--- src/rtl/bcd_updown_counter.sv ---
// ---------------------------------------------------------------------------
// bcd_updown_counter
//
// Multi-digit BCD up/down counter made of DIGITS cascaded decade stages.
// A count step ripples through the whole digit chain in one cycle. There is
// a parallel BCD load, which clamps digits above 9. At the count limits the
// counter either wraps or saturates, chosen at build time.
//
// Parameters
//   DIGITS  number of decade stages, 1..8 (range 0 .. 10^DIGITS-1)
//   WRAP    1 = wrap MAX->0 / 0->MAX, 0 = hold at the limit
//
// Ports
//   clk       rising-edge clock
//   rst       asynchronous active-high reset
//   ce        count enable, one step per enabled edge
//   up_dn     direction, 1 = up, 0 = down (sampled when ce=1 and load=0)
//   load      synchronous parallel load from din (beats ce)
//   din       BCD load value, digit 0 in bits [3:0]
//   clr_ovf   synchronous clear of the sticky ovf flag
//   q         current count in BCD, digit 0 least significant
//   bin       binary value of q, one cycle behind q, zero-extended
//   tc        one-cycle pulse after every limit event (wrap or saturate)
//   ovf       sticky flag, set by any limit event
//   load_err  one-cycle pulse after a load whose din held a non-BCD digit
// ---------------------------------------------------------------------------
module bcd_updown_counter #(
  parameter int DIGITS = 2,
  parameter int WRAP   = 1
) (
  input  logic                  clk,
  input  logic                  rst,
  input  logic                  ce,
  input  logic                  up_dn,
  input  logic                  load,
  input  logic [4*DIGITS-1:0]   din,
  input  logic                  clr_ovf,
  output logic [4*DIGITS-1:0]   q,
  output logic [4*DIGITS-1:0]   bin,
  output logic                  tc,
  output logic                  ovf,
  output logic                  load_err
);

  localparam int W = 4 * DIGITS;

  // Registered state
  logic [W-1:0]      q_reg;
  logic [W-1:0]      bin_reg;
  logic              tc_reg;
  logic              ovf_reg;
  logic              load_err_reg;

  // Next-state values
  logic [W-1:0]      q_next;
  logic [W-1:0]      bin_next;
  logic              ovf_next;
  logic              load_err_next;

  // Load path: din with each digit clamped to 9
  logic [W-1:0]      load_val;
  logic [DIGITS-1:0] din_bad;

  // Count path
  logic [W-1:0]      step_val;   // q after one step in the up_dn direction
  logic              at_max;     // every digit is 9
  logic              at_zero;    // every digit is 0
  logic              limit_evt;  // this edge hits a count limit

  // Scratch for the combinational digit loops
  logic              all_nine;
  logic              all_zero;
  logic [3:0]        dig;
  logic [3:0]        bin_dig;
  logic [W-1:0]      bin_acc;

  // -------------------------------------------------------------------------
  // Load value: clamp each din digit independently. Also flag any digit
  // that was out of range.
  // -------------------------------------------------------------------------
  generate
    for (genvar gi = 0; gi < DIGITS; gi++) begin : g_load_digit
      assign din_bad[gi] = (din[4*gi +: 4] > 4'd9);
      assign load_val[4*gi +: 4] = din_bad[gi] ? 4'd9 : din[4*gi +: 4];
    end
  endgenerate

  // -------------------------------------------------------------------------
  // Digit chain. Moving up from digit 0, all_nine / all_zero record whether
  // every lower digit is 9 (up carry) or 0 (down borrow).
  // - Up: a digit steps only when all lower digits are 9.
  // - Down: a digit steps only when all lower digits are 0.
  // After the last digit, the same flags give the MAX and zero detects.
  // At the limits, the plain ripple already produces the wrapped value:
  // up from MAX gives all zeros, and down from 0 gives all nines.
  // -------------------------------------------------------------------------
  always_comb begin
    all_nine = 1'b1;
    all_zero = 1'b1;
    dig      = 4'd0;
    step_val = '0;
    for (int i = 0; i < DIGITS; i++) begin
      dig = q_reg[4*i +: 4];
      if (up_dn) begin
        if (all_nine) begin
          step_val[4*i +: 4] = (dig == 4'd9) ? 4'd0 : 4'(dig + 4'd1);
        end else begin
          step_val[4*i +: 4] = dig;
        end
      end else begin
        if (all_zero) begin
          step_val[4*i +: 4] = (dig == 4'd0) ? 4'd9 : 4'(dig - 4'd1);
        end else begin
          step_val[4*i +: 4] = dig;
        end
      end
      all_nine = all_nine & (dig == 4'd9);
      all_zero = all_zero & (dig == 4'd0);
    end
    at_max  = all_nine;
    at_zero = all_zero;
  end

  // A limit event needs an enabled count that is not overridden by load.
  assign limit_evt = ce && !load && (up_dn ? at_max : at_zero);

  // -------------------------------------------------------------------------
  // Next count. Priority: load, then count; otherwise hold.
  // In saturate mode, a limit event leaves q where it is.
  // -------------------------------------------------------------------------
  always_comb begin
    q_next = q_reg;
    if (load) begin
      q_next = load_val;
    end else if (ce) begin
      if (limit_evt && (WRAP == 0)) begin
        q_next = q_reg;
      end else begin
        q_next = step_val;
      end
    end
  end

  // Sticky overflow. When a limit event and clr_ovf share an edge, the set
  // takes precedence.
  always_comb begin
    ovf_next = ovf_reg;
    if (limit_evt) begin
      ovf_next = 1'b1;
    end else if (clr_ovf) begin
      ovf_next = 1'b0;
    end
  end

  assign load_err_next = load && (|din_bad);

  // -------------------------------------------------------------------------
  // Binary image of the current q, folded from the most significant digit
  // down: acc = acc*10 + digit. Every partial result is at most the final
  // value, and 10^DIGITS < 16^DIGITS, so W bits never overflow.
  // -------------------------------------------------------------------------
  always_comb begin
    bin_acc = '0;
    bin_dig = 4'd0;
    for (int i = DIGITS - 1; i >= 0; i--) begin
      bin_dig = q_reg[4*i +: 4];
      bin_acc = W'(bin_acc * W'(10)) + W'(bin_dig);
    end
    bin_next = bin_acc;
  end

  // -------------------------------------------------------------------------
  // State registers. rst clears everything at once, including any pending
  // tc / load_err pulse.
  // -------------------------------------------------------------------------
  always_ff @(posedge clk or posedge rst) begin
    if (rst) begin
      q_reg        <= '0;
      bin_reg      <= '0;
      tc_reg       <= 1'b0;
      ovf_reg      <= 1'b0;
      load_err_reg <= 1'b0;
    end else begin
      q_reg        <= q_next;
      bin_reg      <= bin_next;
      tc_reg       <= limit_evt;
      ovf_reg      <= ovf_next;
      load_err_reg <= load_err_next;
    end
  end

  assign q        = q_reg;
  assign bin      = bin_reg;
  assign tc       = tc_reg;
  assign ovf      = ovf_reg;
  assign load_err = load_err_reg;

endmodule

--- config.mk ---
export PLATFORM = asap7
export DESIGN_NAME = bcd_updown_counter
export DESIGN_NICKNAME = d
export VERILOG_FILES = /design/src/rtl/bcd_updown_counter.sv
export SDC_FILE = /design/constraint.sdc
export NUM_CORES = 1
export LEC_CHECK = 0
export BUFFER_PORTS_ARGS = -buffer_cell BUFx4_ASAP7_75t_R
export CORE_UTILIZATION = 30
export CORNER = WC
export DETAILED_ROUTE_END_ITERATION = 6
export MAX_ROUTING_LAYER = M5
export PLACE_DENSITY = 0.51
export SETUP_SLACK_MARGIN = 50.0
export SLEW_MARGIN = 20
export SYNTH_ARGS = -nofsm -noshare
export SYNTH_HDL_FRONTEND = slang
export SYNTH_SLANG_ARGS = --single-unit
--- constraint.sdc ---
# times in ps, capacitances in fF
create_clock -name clk -period 550 [get_ports clk]
set_input_delay 82.5 -clock clk [delete_from_list [all_inputs] [get_ports clk]]
set_output_delay 82.5 -clock clk [all_outputs]
set_load 2 [all_outputs]
--- asap7_excerpts/config.mk ---
# Excerpt of asap7/config.mk
# The design's config.mk overrides what is set with ?=.
export DONT_USE_CELLS          = *x1p*_ASAP7* *xp*_ASAP7*
export DONT_USE_CELLS          += SDF* ICG*
export IO_PLACER_H             ?= M4
export IO_PLACER_V             ?= M5
export MIN_ROUTING_LAYER       ?= M2
export MIN_CLK_ROUTING_LAYER   ?= M4
export MAX_ROUTING_LAYER       ?= M7
--- asap7_excerpts/tech.lef ---
# Excerpt of asap7/lef/asap7_tech_1x_201209.lef
LAYER M2
  TYPE ROUTING ;
  DIRECTION HORIZONTAL ;
  WIDTH 0.018 ;
  PITCH 0.045 0.036 ;
END M2
LAYER M3
  TYPE ROUTING ;
  DIRECTION VERTICAL ;
  PITCH 0.036 ;
  WIDTH 0.018 ;
END M3
LAYER M4
  TYPE ROUTING ;
  DIRECTION HORIZONTAL ;
  PITCH 0.048 ;
  WIDTH 0.024 ;
END M4
LAYER M5
  TYPE ROUTING ;
  DIRECTION VERTICAL ;
  PITCH 0.048 ;
  WIDTH 0.024 ;
END M5
LAYER M6
  TYPE ROUTING ;
  DIRECTION HORIZONTAL ;
  PITCH 0.064 ;
  WIDTH 0.032 ;
END M6
LAYER M7
  TYPE ROUTING ;
  DIRECTION VERTICAL ;
  PITCH 0.064 ;
  WIDTH 0.032 ;
  TYPE ROUTING ;
  DIRECTION VERTICAL ;
END M7
# Excerpt of asap7/lef/asap7sc7p5t_28_R_1x_220121a.lef
SITE asap7sc7p5t
  CLASS CORE ;
  SIZE 0.054 BY 0.270 ;
END asap7sc7p5t
--- asap7_excerpts/setRC.tcl ---
# Excerpt of asap7/setRC.tcl
# Resistance in kohm and capacitance in fF, per um of wire. Final timing uses extracted values instead.
set_layer_rc -layer M2 -resistance 4.62311E-02 -capacitance 1.84542E-01
set_layer_rc -layer M3 -resistance 3.63251E-02 -capacitance 1.53955E-01
set_layer_rc -layer M4 -resistance 2.03083E-02 -capacitance 1.89434E-01
set_layer_rc -layer M5 -resistance 1.93005E-02 -capacitance 1.71593E-01
set_layer_rc -layer M6 -resistance 1.18619E-02 -capacitance 1.76146E-01
set_layer_rc -layer M7 -resistance 1.25311E-02 -capacitance 1.47030E-01
set_wire_rc -signal -resistance 3.23151E-02 -capacitance 1.73323E-01
set_wire_rc -clock -resistance 5.13971E-02 -capacitance 1.44549E-01
--- asap7_excerpts/cells.lib ---
/* Parts of the Liberty data used for synthesis and timing (excerpt, values as in the source). It
   holds, for a selection of cell families, the type with the most total area after synthesis of the
   first run. It also covers part of the worst setup path after layout of the first run. Some of
   that path's arcs have their delay table, with only the index points near the path's slews and
   loads. All files have the units and conditions of the first. Other cells, attributes and tables
   are omitted. */
/* asap7/lib/NLDM/asap7sc7p5t_AO_RVT_SS_nldm_211120.lib.gz */
library (asap7sc7p5t_AO_RVT_SS_nldm_211120) {
  delay_model : table_lookup;
  capacitive_load_unit (1,ff);
  leakage_power_unit : "1pW";
  time_unit : "1ps";
  voltage_unit : "1V";
  nom_temperature : 100;
  nom_voltage : 0.63;
  operating_conditions (PVT_0P63V_100C) {
    process : 1;
    temperature : 100;
    voltage : 0.63;
  }
  cell (AO21x1_ASAP7_75t_R) {
    area : 0.08748;
    leakage_power () {
      value : 1595.57;
    }
    pin (Y) {
      direction : output;
      function : "(A1 * A2) + (B)";
      max_capacitance : 46.08;
    }
    pin (A1) {
      direction : input;
      capacitance : 0.514506;
    }
    pin (A2) {
      direction : input;
      capacitance : 0.528252;
    }
    pin (B) {
      direction : input;
      capacitance : 0.529141;
    }
  }
}
/* asap7/lib/NLDM/asap7sc7p5t_INVBUF_RVT_SS_nldm_220122.lib.gz */
library (asap7sc7p5t_INVBUF_RVT_SS_nldm_211120) {
  lu_table_template (delay_template_7x7_x1) {
    variable_1 : input_net_transition;
    variable_2 : total_output_net_capacitance;
  }
  cell (BUFx2_ASAP7_75t_R) {
    area : 0.0729;
    pin (Y) {
      direction : output;
      function : "A";
      max_capacitance : 92.16;
      timing () {
        related_pin : "A";
        timing_sense : positive_unate;
        timing_type : combinational;
        cell_rise (delay_template_7x7_x1) {
          index_1 ("80, 160, 320");
          index_2 ("11.52, 23.04");
          values ( \
            "80.8792, 117.768", \
            "95.437, 132.318", \
            "115.442, 152.355" \
          );
        }
      }
    }
    pin (A) {
      direction : input;
      capacitance : 0.5065;
    }
  }
  cell (BUFx4_ASAP7_75t_R) {
    area : 0.10206;
    pin (Y) {
      direction : output;
      function : "A";
      max_capacitance : 184.32;
      timing () {
        related_pin : "A";
        timing_sense : positive_unate;
        timing_type : combinational;
        cell_fall (delay_template_7x7_x1) {
          index_1 ("10, 20, 40");
          index_2 ("2.88, 5.76");
          values ( \
            "41.3493, 46.899", \
            "44.8485, 50.4083", \
            "52.3152, 57.8161" \
          );
        }
      }
    }
    pin (A) {
      direction : input;
      capacitance : 0.511385;
    }
  }
  cell (INVx2_ASAP7_75t_R) {
    area : 0.05832;
    pin (Y) {
      direction : output;
      function : "!A";
      max_capacitance : 92.16;
      timing () {
        related_pin : "A";
        timing_sense : negative_unate;
        timing_type : combinational;
        cell_fall (delay_template_7x7_x1) {
          index_1 ("80, 160, 320");
          index_2 ("2.88, 5.76");
          values ( \
            "31.2309, 43.3065", \
            "42.288, 59.2652", \
            "57.5085, 81.2322" \
          );
        }
      }
    }
    pin (A) {
      direction : input;
      capacitance : 1.10936;
    }
  }
}
/* asap7/lib/NLDM/asap7sc7p5t_OA_RVT_SS_nldm_211120.lib.gz */
library (asap7sc7p5t_OA_RVT_SS_nldm_211120) {
  cell (OA21x2_ASAP7_75t_R) {
    area : 0.10206;
    leakage_power () {
      value : 2495.68;
    }
    pin (Y) {
      direction : output;
      function : "(A1 * B) + (A2 * B)";
      max_capacitance : 92.16;
    }
    pin (A1) {
      direction : input;
      capacitance : 0.513005;
    }
    pin (A2) {
      direction : input;
      capacitance : 0.542924;
    }
    pin (B) {
      direction : input;
      capacitance : 0.531608;
    }
  }
}
/* asap7/lib/NLDM/asap7sc7p5t_SEQ_RVT_SS_nldm_220123.lib */
library (asap7sc7p5t_SEQ_RVT_SS_nldm_220123) {
  lu_table_template (delay_template_7x7) {
    variable_1 : input_net_transition;
    variable_2 : total_output_net_capacitance;
  }
  cell (DFFASRHQNx1_ASAP7_75t_R) {
    area : 0.37908;
    leakage_power () {
      value : 4004.39;
    }
    pin (QN) {
      direction : output;
      function : "IQN";
      max_capacitance : 46.08;
      timing () {
        related_pin : "CLK";
        timing_sense : non_unate;
        timing_type : rising_edge;
        cell_rise (delay_template_7x7) {
          index_1 ("40, 80");
          index_2 ("2.88, 5.76");
          values ( \
            "109.524, 131.846", \
            "120.426, 142.748" \
          );
        }
      }
    }
    pin (CLK) {
      direction : input;
      capacitance : 0.433982;
    }
    pin (D) {
      direction : input;
      capacitance : 0.527811;
    }
    pin (RESETN) {
      direction : input;
      capacitance : 0.704025;
    }
    pin (SETN) {
      direction : input;
      capacitance : 1.02641;
    }
    ff (IQN,IQNN) {
      clear : "!SETN";
      clocked_on : "CLK";
      next_state : "!D";
      preset : "!RESETN";
    }
  }
}
## Use of the excerpt's cells after synthesis of the first run

Instances and area:

| cell | number | area (µm²) |
|---|---|---|
| DFFASRHQNx1 | 19 | 7.203 |
| AO21x1 | 15 | 1.312 |
| OA21x2 | 12 | 1.225 |
| BUFx2 | 7 | 0.510 |
| INVx2 | 8 | 0.467 |
| other types (30) | 104 | 10.643 |
| total | 165 | 21.360 |

## Cell delays on the worst setup path of the routed design of the first run

With extracted wires. A load is pins plus wire; the timer also models wire resistance, so a delay can differ from the table's value at that load.

- Kind: register to output
- Clock arrival at the launching flip-flop: 66.6 ps

Arc by arc:

| cell | arc | edges | wire delay to the input (ps) | input transition (ps) | load capacitance (fF) | arc delay (ps) | output arrival (ps) |
|---|---|---|---|---|---|---|---|
| DFFASRHQNx1 | CLK -> QN | rise -> rise | 0.0 | 51.2 | 4.40 | 124.2 | 190.8 |
| BUFx2 | A -> Y | rise -> rise | 0.3 | 85.6 | 11.83 | 82.2 | 273.3 |
| INVx2 | A -> Y | rise -> fall | 1.6 | 93.6 | 2.94 | 33.2 | 308.1 |
| BUFx4 | A -> Y | fall -> fall | 0.3 | 36.7 | 2.16 | 49.7 | 358.1 |

- Arrival: 358.3 ps
- Required time: 467.5 ps
- Setup slack: 109.2 ps

==> summary.md, run 1 <==
| Metric | Value |
|---|---|
| Yosys reg bits | 19 |
| Overflow after GRT | 0 |
| Layout area overhead | 24.5% |
| Worst slack, placed | 112 ps |
| Synthesized area | 21.4 sq um |
| Clock slew at reported path FFs | 53 ps |
| TritonRoute pass-1 iters | 2 |
| CTS buffer count | 3 |
| Commonest non-fill, non-tap cells in the layout | 32 x BUFx4, 19 x DFFASRHQNx1, 19 x TIEHIx1, 17 x INVx1, 15 x AO21x1 |
| IO Count | 33 |
| Async S/R FF share, synth | 100% |
| Hold-fix buffers, CTS | 0 |
| Max-slew violations | 0 |
| Final antenna-violating net count | 0 |
| Die Ht | 10.4 um |
| Clock skew | 6.08 ps |
| Via density | 5.95 |
| PwrDens | 4730 nW/um^2 |
| Clock Latency Late Sink | 67 ps |
| Setup TNS | 0 ps |
| Least-Margin Pin Slew | 199 ps |
| Clock sink count | 19 |
| CTS tree | done |
| Synth Flop Type | DFFASRHQNx1 |
| Routed len/inst | 1.67 um |
| Die width | 10.4 um |
| Final WS setup | 109 ps |
| Ant diodes | 0 |
| Final HPWL from detailed placement | 340 um |
| Final net count | 228 |
| R2R Path End | bin[4] |
| Commonest non-fill, non-tap cell in the layout | BUFx4 |
| Crit path required time | 468 ps |
| CTS resizes | 0 |
| Slew headroom | 37.7% |
| P_leak | 258 nW |
| RSZ-0062 raised after global routing | false |
| CP endpoint kind | output port |
| Crit path max fanout | 15 |
| Starting Density | 31.5% |
| Root Buffer | BUFx2 |
| FP Rows | 30 |
| Crit share post-route | 80.2% |
| Max cap viols | 0 |
| Yosys top cell by area | DFFASRHQNx1 |
| Sequential element share of the synthesized area | 33.7% |
| Max Root-Sink Buffers | 2 |
| Vias in the first global route | 1457 |
| Synth area leaders | DFFASRHQNx1 34%, AO21x1 6.1%, OA21x2 5.7% |
| GRT Util Overall | 6.63% |
| Die ar. | 109 sq um |
| Setup Buffers After CTS | 0 |
| Setup crit start kind | flop |
| Worst min path class | in -> async |
| Cell Area, Placed | 26.3 sq um |
| H-tree Lvls | 1 |
| Filler instances | 394 |
| Mean Syn Cell Area | 0.129 sq um |
| Setup CP Type | reg -> out |
| Largest net degree at the start of global routing | 20 |
| First-pass GRT wire length | 721 um |
| Core Footprint | 67.8 sq um |
| WP data arrival | 358 ps |
| Post-route cell area | 26.6 sq um |
| Reg2reg setup slack | 110 ps |
| Starting DRT DRC Count | 58 |
| Post-route minimum period | 441 ps |
| Distinct cells, synth | 35 |
| Proportion of layout cells with a drive suffix above 1 | 44.1% |
| Worst r2r src | q[4] |
| Final hold vios | 0 |
| Vias | 1612 |
| Post-Route WL | 452 um |
| Post-layout util | 39.2% |
| Routability-driven placement congestion ratio | 0.513 |
| Peak supply drop | 1.07 mV |
| Maximum clock rate | 2270 MHz |
| Final setup vio count | 0 |
| Yosys top cell area share | 33.7% |
| Yosys warnings | 1 |
| # DRC | 0 |
| Input/output buffers | 32 |
| Status | completed |
| Worst Reg-to-Reg Cells | 6 |
| Gate Count Post-Synth | 165 |
layout make-up:
class	count	area, sq um	area share (%)
multi-input combinational	103	11.4	42.9
sequential	19	7.20	27.1
timing repair buffer	39	3.78	14.2
tap	60	1.75	6.58
inverter	27	1.34	5.04
tie	19	0.831	3.13
clock buffer	4	0.292	1.10
Yosys cell counts, types with 2 or more instances:
library cell and n:
OR5x1 2, AND3x1 3, OA211x2 3, XNOR2x2 6, OA22x2 2, INVx1 18, BUFx3 4, AO32x1 3
DFFASRHQNx1 19, OAI21x1 4, BUFx6f 4, AOI21x1 2, AND2x2 4, OR3x1 5, BUFx2 7, NAND2x1 3
MAJx2 2, FAx1 2, NOR2x1 10, OA21x2 12, AO21x1 15, INVx2 8, OR4x1 4, AND5x1 2
OR2x2 4, AND4x1 6, XOR2x2 2, OAI22x1 2
power by group:
group          switching, mW  leakage, nW  internal [mW]
sequential           0.00547         45.0         0.0364
clock                0.00995         3.77        0.00577
combinational         0.0312          209         0.0366
total                 0.0466          258         0.0788
critical path, stage by stage, from the launching register on:
cell and delay [ps]:
DFFASRHQNx1 124, BUFx2 82, INVx2 33, BUFx4 50
metal layers:
metal / track usage, % / routed length, um / vias to the layer above
M7: - / 0 / -
M6: - / 0 / 0
M5: 1.73 / 12 / 0
M2: 12.6 / 199 / 906
M3: 9.60 / 214 / 62
M4: 0.924 / 24 / 14
M1: - / - / 630
worst max path at each step:
| stage | from | end | slack [ps] | depth (start not counted) |
|---|---|---|---|---|
| 2_1_floorplan | q[4] | bin[4] | 48 | 8 |
| 3_3_place_gp | q[4] | bin[4] | 117 | 6 |
| 3_5_place_dp | q[4] | bin[4] | 112 | 6 |
| 4_1_cts | q[4] | q[4] | 106 | 3 |
| 5_1_grt | q[4] | q[4] | 92 | 3 |
| 6_report | q[4] | q[4] | 109 | 3 |
kinds of logic (layout without fill, tap and decap cells):
kind of cell	Yosys count	in the layout	synth area share (%)
compound gates	46	46	23.3
simple gates	45	45	20.7
buf+inv	42	70	13.0
flops	19	19	33.7
xor+xnor	8	8	6.01
fa+ha+maj	4	4	3.14
other cells	1	19	0.205
per-stage QoR:
stage / total power [mW] / instances / hold slack, ps
floorplan: 0.0956 / 183 / 92.4
global placement: 0.111 / 267 / 108
detailed placement: 0.111 / 267 / 110
CTS: 0.127 / 271 / 47.9
global route: 0.131 / 271 / 48.3
finish: 0.126 / 271 / 47.0
Power figures use the tool's default switching activity.
==> inputs of run 2 (changes only) <==
Clock period 550 ps to 450 ps, I/O delays scaled along.
==> run 2 against run 1 <==
Against the previous run: global-route usage fell by 0.24 points; sequential share of layout area fell by 1.2 points; flip-flop and latch count did not move; hold slack got worse by 15 ps; register-to-register slack got worse by 74 ps; critical path depth rose by 3; highest routed layer unchanged.
==> summary.md, run 2 (synthesis gave the netlist of run 1 again) <==
| Metric | Value |
|---|---|
| Status | completed |
| Worst min path class | in -> async |
| Starting Density | 31.5% |
| Root Buffer | BUFx2 |
| Setup crit start kind | flop |
| Starting DRT DRC Count | 44 |
| Psw | 0.0579 mW |
| Largest stage delay, worst path | 114 ps |
| Maximum clock rate | 2410 MHz |
| Max-slew violations | 0 |
| Clock skew | 6.01 ps |
| Crit share post-route | 92.0% |
| H-tree Lvls | 1 |
| P_leak | 279 nW |
| Crit path required time | 498 ps |
| Core Footprint | 67.8 sq um |
| M3 WL | 207 um |
| Buf/Inv on CP | 1 |
| Combinational Power Share | 57.1% |
| Slew headroom | 60.2% |
| Die Ht | 10.4 um |
| Final setup vio count | 0 |
| Max cap viols | 0 |
| Via density | 5.71 |
| Peak supply drop | 1.27 mV |
| CP delay by family, top | XOR/XNOR gates |
| WL M4 | 24 um |
| Final hold vios | 0 |
| Final net count | 242 |
| Vias in the first global route | 1473 |
| Overflow after GRT | 0 |
| # DRC | 0 |
| Sequential fraction of design power | 30.9% |
| WP data arrival | 462 ps |
| Commonest non-fill, non-tap cell in the layout | BUFx4 |
| PwrDens | 5730 nW/um^2 |
| CP endpoint kind | flop |
| Top layer in use | M5 |
| CP Cell Sequence | BUFx3, XNOR2x2, FAx1, XNOR2x2, XNOR2x2, XNOR2x2 |
| Commonest non-fill, non-tap cells in the layout | 32 x BUFx4, 19 x DFFASRHQNx1, 19 x TIEHIx1, 19 x BUFx2, 17 x INVx1 |
| Switch share | 36.2% |
| Pwr Total | 0.160 mW |
| Worst slack, placed | 25.5 ps |
| Final WS setup | 35.8 ps |
| Routed len/inst | 1.54 um |
| CTS buffer count | 3 |
| CTS tree | done |
| Clk network pwr share | 12.0% |
| RSZ-0062 raised after global routing | true |
| Input/output buffers | 32 |
| Vias | 1628 |
| IO Count | 33 |
| Final antenna-violating net count | 0 |
| Worst path most repeated cell | XNOR2x2 |
| Post-route minimum period | 414 ps |
| TritonRoute pass-1 iters | 2 |
| FP Rows | 30 |
| Hold-fix buffers, CTS | 0 |
| Proportion of layout cells with a drive suffix above 1 | 47.6% |
| GRT Util Overall | 6.39% |
| First-pass GRT wire length | 698 um |
| Largest net degree at the start of global routing | 20 |
| Layout area overhead | 30.4% |
| Die ar. | 109 sq um |
| Routability-driven placement congestion ratio | 0.530 |
| Clock slew at reported path FFs | 52 ps |
| Ant diodes | 0 |
| Post-Route WL | 439 um |
| Setup CP Type | reg -> reg |
| Least-Margin Pin Slew | 128 ps |
| Max Root-Sink Buffers | 2 |
| P_int | 0.102 mW |
| Crit path max fanout | 3 |
| Worst path slowest cell | DFFASRHQNx1 |
| Clock sink count | 19 |
| M2 WL | 194 um |
| Clock Latency Late Sink | 68 ps |
| Final HPWL from detailed placement | 339 um |
| Die width | 10.4 um |
run 2: changes by cell type in the layout (fill, tap and decap cells not counted), sizes merged:
cell,change
BUF,+14
run 2: final timing paths:
| path | from | end | slack (ps) | cells past startpoint |
|---|---|---|---|---|
| setup / recovery | q[4] | bin[4] | 36 | 6 |
| hold / removal | rst | bin[2] | 32 | 2 |
| setup reg to reg | q[4] | bin[4] | 36 | 6 |
| hold reg to reg | ovf | ovf | 106 | 2 |
| max in group asynchronous | rst | q[5] | 383 | 2 |
| min in group clk | din[7] | q[7] | 37 | 3 |
run 2: power by group through the flow:
| stage | Combinational, mW | Sequential, mW | Clock (mW) |
|---|---|---|---|
| final | 0.0912 | 0.0493 | 0.0191 |
| after global routing | 0.0954 | 0.0497 | 0.0206 |
| after CTS | 0.0878 | 0.0501 | 0.0197 |
| after detailed placement | 0.0865 | 0.0512 | 0 |
| after global placement | 0.0867 | 0.0512 | 0 |
| after floorplan | 0.0678 | 0.0490 | 0 |
run 2: layer usage:
| metal | up-vias | global-route usage [%] |
|---|---|---|
| M1 | 658 | - |
| M2 | 892 | 11.8 |
| M3 | 64 | 9.38 |
| M4 | 14 | 0.961 |
| M5 | 0 | 1.77 |
| M6 | 0 | - |
| M7 | - | - |
run 2: stage by stage:
stage / setup TNS [ps] / utilization, % / cell area [sq um] / cells / hold slack [ps]
after global routing: 0 / 41.1 / 27.8 / 285 / 33.0
after detailed placement: 0 / 39.5 / 26.8 / 274 / 107
final: 0 / 41.1 / 27.8 / 285 / 32.0
after CTS: 0 / 40.2 / 27.3 / 279 / 32.4
after floorplan: -50.3 / - / 22.4 / 183 / 77.4
after global placement: 0 / 39.5 / 26.8 / 274 / 108
run 2: repair_timing:
action                                 4_1_cts  5_1_grt
pin swaps                                    3        0
endpoints found under the hold margin        0        0
gates resized for setup                      4        3
setup buffers                                1        6
setup endpoints to repair                    8        7
run 2: final cells by class:
type | count | area [sq um]
tap | 60 | 1.75
timing repair buffer | 53 | 5.03
multi-input combinational | 103 | 11.4
sequential | 19 | 7.20
tie | 19 | 0.831
clock buffer | 4 | 0.292
inverter | 27 | 1.34
fill | 374 | 39.9
==> inputs of run 3 (changes only) <==
Settings changed: CORE_UTILIZATION 30 to 35, PLACE_DENSITY 0.51 to 0.57.
==> run 3 against run 2 <==
Against the previous run: first-iteration DRC count decreased by 2.3%; combinational power down 2%; critical path depth unchanged; die area fell by 12%.
==> summary.md, run 3 (synthesis gave the netlist of run 1 again) <==
| Metric | Value |
|---|---|
| Starting Density | 36.3% |
| Setup CP Type | reg -> reg |
| Peak supply drop | 1.67 mV |
| Setup crit start kind | flop |
| WP data arrival | 467 ps |
| Crit share post-route | 94.8% |
| Max cap viols | 0 |
| Overflow after GRT | 0 |
| GRT Util Overall | 7.29% |
| Commonest non-fill, non-tap cells in the layout | 32 x BUFx4, 19 x DFFASRHQNx1, 19 x TIEHIx1, 18 x INVx1, 15 x AO21x1 |
| Hold-fix buffers, CTS | 0 |
| Status | completed |
| CTS tree | done |
| # DRC | 0 |
| Slew headroom | 57.8% |
| Proportion of layout cells with a drive suffix above 1 | 46.4% |
| Clock Latency Late Sink | 69 ps |
| Max-slew violations | 0 |
| CTS buffer count | 3 |
| Vias in the first global route | 1546 |
| Die Ht | 9.81 um |
| Switch share | 35.4% |
| Crit path max fanout | 3 |
| Die width | 9.81 um |
| Least-Margin Pin Slew | 135 ps |
| Largest net degree at the start of global routing | 17 |
| Worst min path class | in -> async |
| Setup crit start | q[4] |
| Commonest non-fill, non-tap cell in the layout | BUFx4 |
| Ant diodes | 0 |
| Psw | 0.0581 mW |
| Sequential fraction of design power | 30.2% |
| Area of the multi-input gates | 11.4 sq um |
| Starting DRT DRC Count | 43 |
| Cell Count Post-Placement | 270 |
| Filler instances | 330 |
| Input/output buffers | 32 |
| Max Root-Sink Buffers | 2 |
| PwrDens | 5920 nW/um^2 |
| Post-Route WL | 438 um |
| Combinational Power Share | 54.7% |
| Maximum clock rate | 2340 MHz |
| Worst slack, placed | 23.5 ps |
| Clock skew | 7.99 ps |
| Final net count | 239 |
| Final hold slack | 12.9 ps |
| Final setup vio count | 0 |
| Worst r2r src | q[4] |
| P_leak | 281 nW |
| Post-route minimum period | 426 ps |
| Via density | 5.86 |
| Clock sink count | 19 |
| Non-Filler Instances | 278 |
| Final WS setup | 23.5 ps |
| IO Count | 33 |
| Routability-driven placement congestion ratio | 0.505 |
| Vias | 1629 |
| Final antenna-violating net count | 0 |
| Final hold vios | 0 |
| Routed len/inst | 1.58 um |
| Crit path required time | 491 ps |
| Final HPWL from detailed placement | 353 um |
| Register area | 7.20 sq um |
| Clock slew at reported path FFs | 53 ps |
| Clk network pwr share | 15.1% |
| Die ar. | 96.3 sq um |
| Core Footprint | 58.8 sq um |
| TritonRoute pass-1 iters | 3 |
| CP endpoint kind | flop |
| RSZ-0062 raised after global routing | true |
| P_int | 0.106 mW |
| Root Buffer | BUFx2 |
| Layout area overhead | 29.8% |
| H-tree Lvls | 1 |
| First-pass GRT wire length | 709 um |
| FP Rows | 28 |
[run 3: changes by cell type in the layout (fill, tap and decap cells not counted), sizes merged]
cell  change
BUF       -3
[run 3: routing by layer]
layer	share of wire (%)	vias up	global-route usage, %	wire length [um]
M1	-	652	-	-
M2	38	875	12.0	167
M3	53	88	12.1	231
M4	5.9	14	1.38	26
M5	2.7	0	1.40	12
M6	0	0	-	0
M7	0	-	-	0
[run 3: power groups by stage]
stage | Clock, mW | Combinational, mW | Sequential, mW
floorplan | 0 | 0.0678 | 0.0490
global placement | 0 | 0.0856 | 0.0506
detailed placement | 0 | 0.0872 | 0.0506
CTS | 0.0253 | 0.0882 | 0.0494
global route | 0.0260 | 0.0937 | 0.0500
finish | 0.0248 | 0.0898 | 0.0495
[run 3: layout make-up]
class | instances | share of cell area [%]
timing repair buffer | 50 | 17.7
sequential | 19 | 26.0
tap | 56 | 5.89
clock buffer | 4 | 1.53
inverter | 27 | 4.79
multi-input combinational | 103 | 41.1
tie | 19 | 3.00
[run 3: final timing paths]
check,endpoint,slack [ps],depth (start not counted)
worst max-delay path,bin[4],24,6
worst min-delay path,q[2],13,2
worst max register to register,bin[4],24,6
worst min register to register,bin[0],95,1
max in group asynchronous,bin[1],353,3
min in group clk,q[7],38,3
[run 3: per-stage QoR]
| stage | setup TNS, ps | cell area (sq um) | power [mW] | util, % |
|---|---|---|---|---|
| 6_report | 0 | 27.7 | 0.164 | 47.1 |
| 5_1_grt | 0 | 27.7 | 0.170 | 47.1 |
| 4_1_cts | 0 | 27.3 | 0.163 | 46.5 |
| 3_5_place_dp | 0 | 26.8 | 0.138 | 45.5 |
| 3_3_place_gp | 0 | 26.5 | 0.136 | 45.1 |
| 2_1_floorplan | -50.3 | 22.4 | 0.117 | - |
[run 3: timing repair]
item                       in CTS  in global routing
setup endpoints to repair      10                 10
pin swaps                       3                  2
setup buffers                   1                  3
gates resized for setup         3                  7
[run 3: critical path, stage by stage (launching register included)]
cell	delay [ps]
DFFASRHQNx1	116
BUFx3	39
XNOR2x2	56
FAx1	39
XNOR2x2	65
XNOR2x2	41
XNOR2x2	43
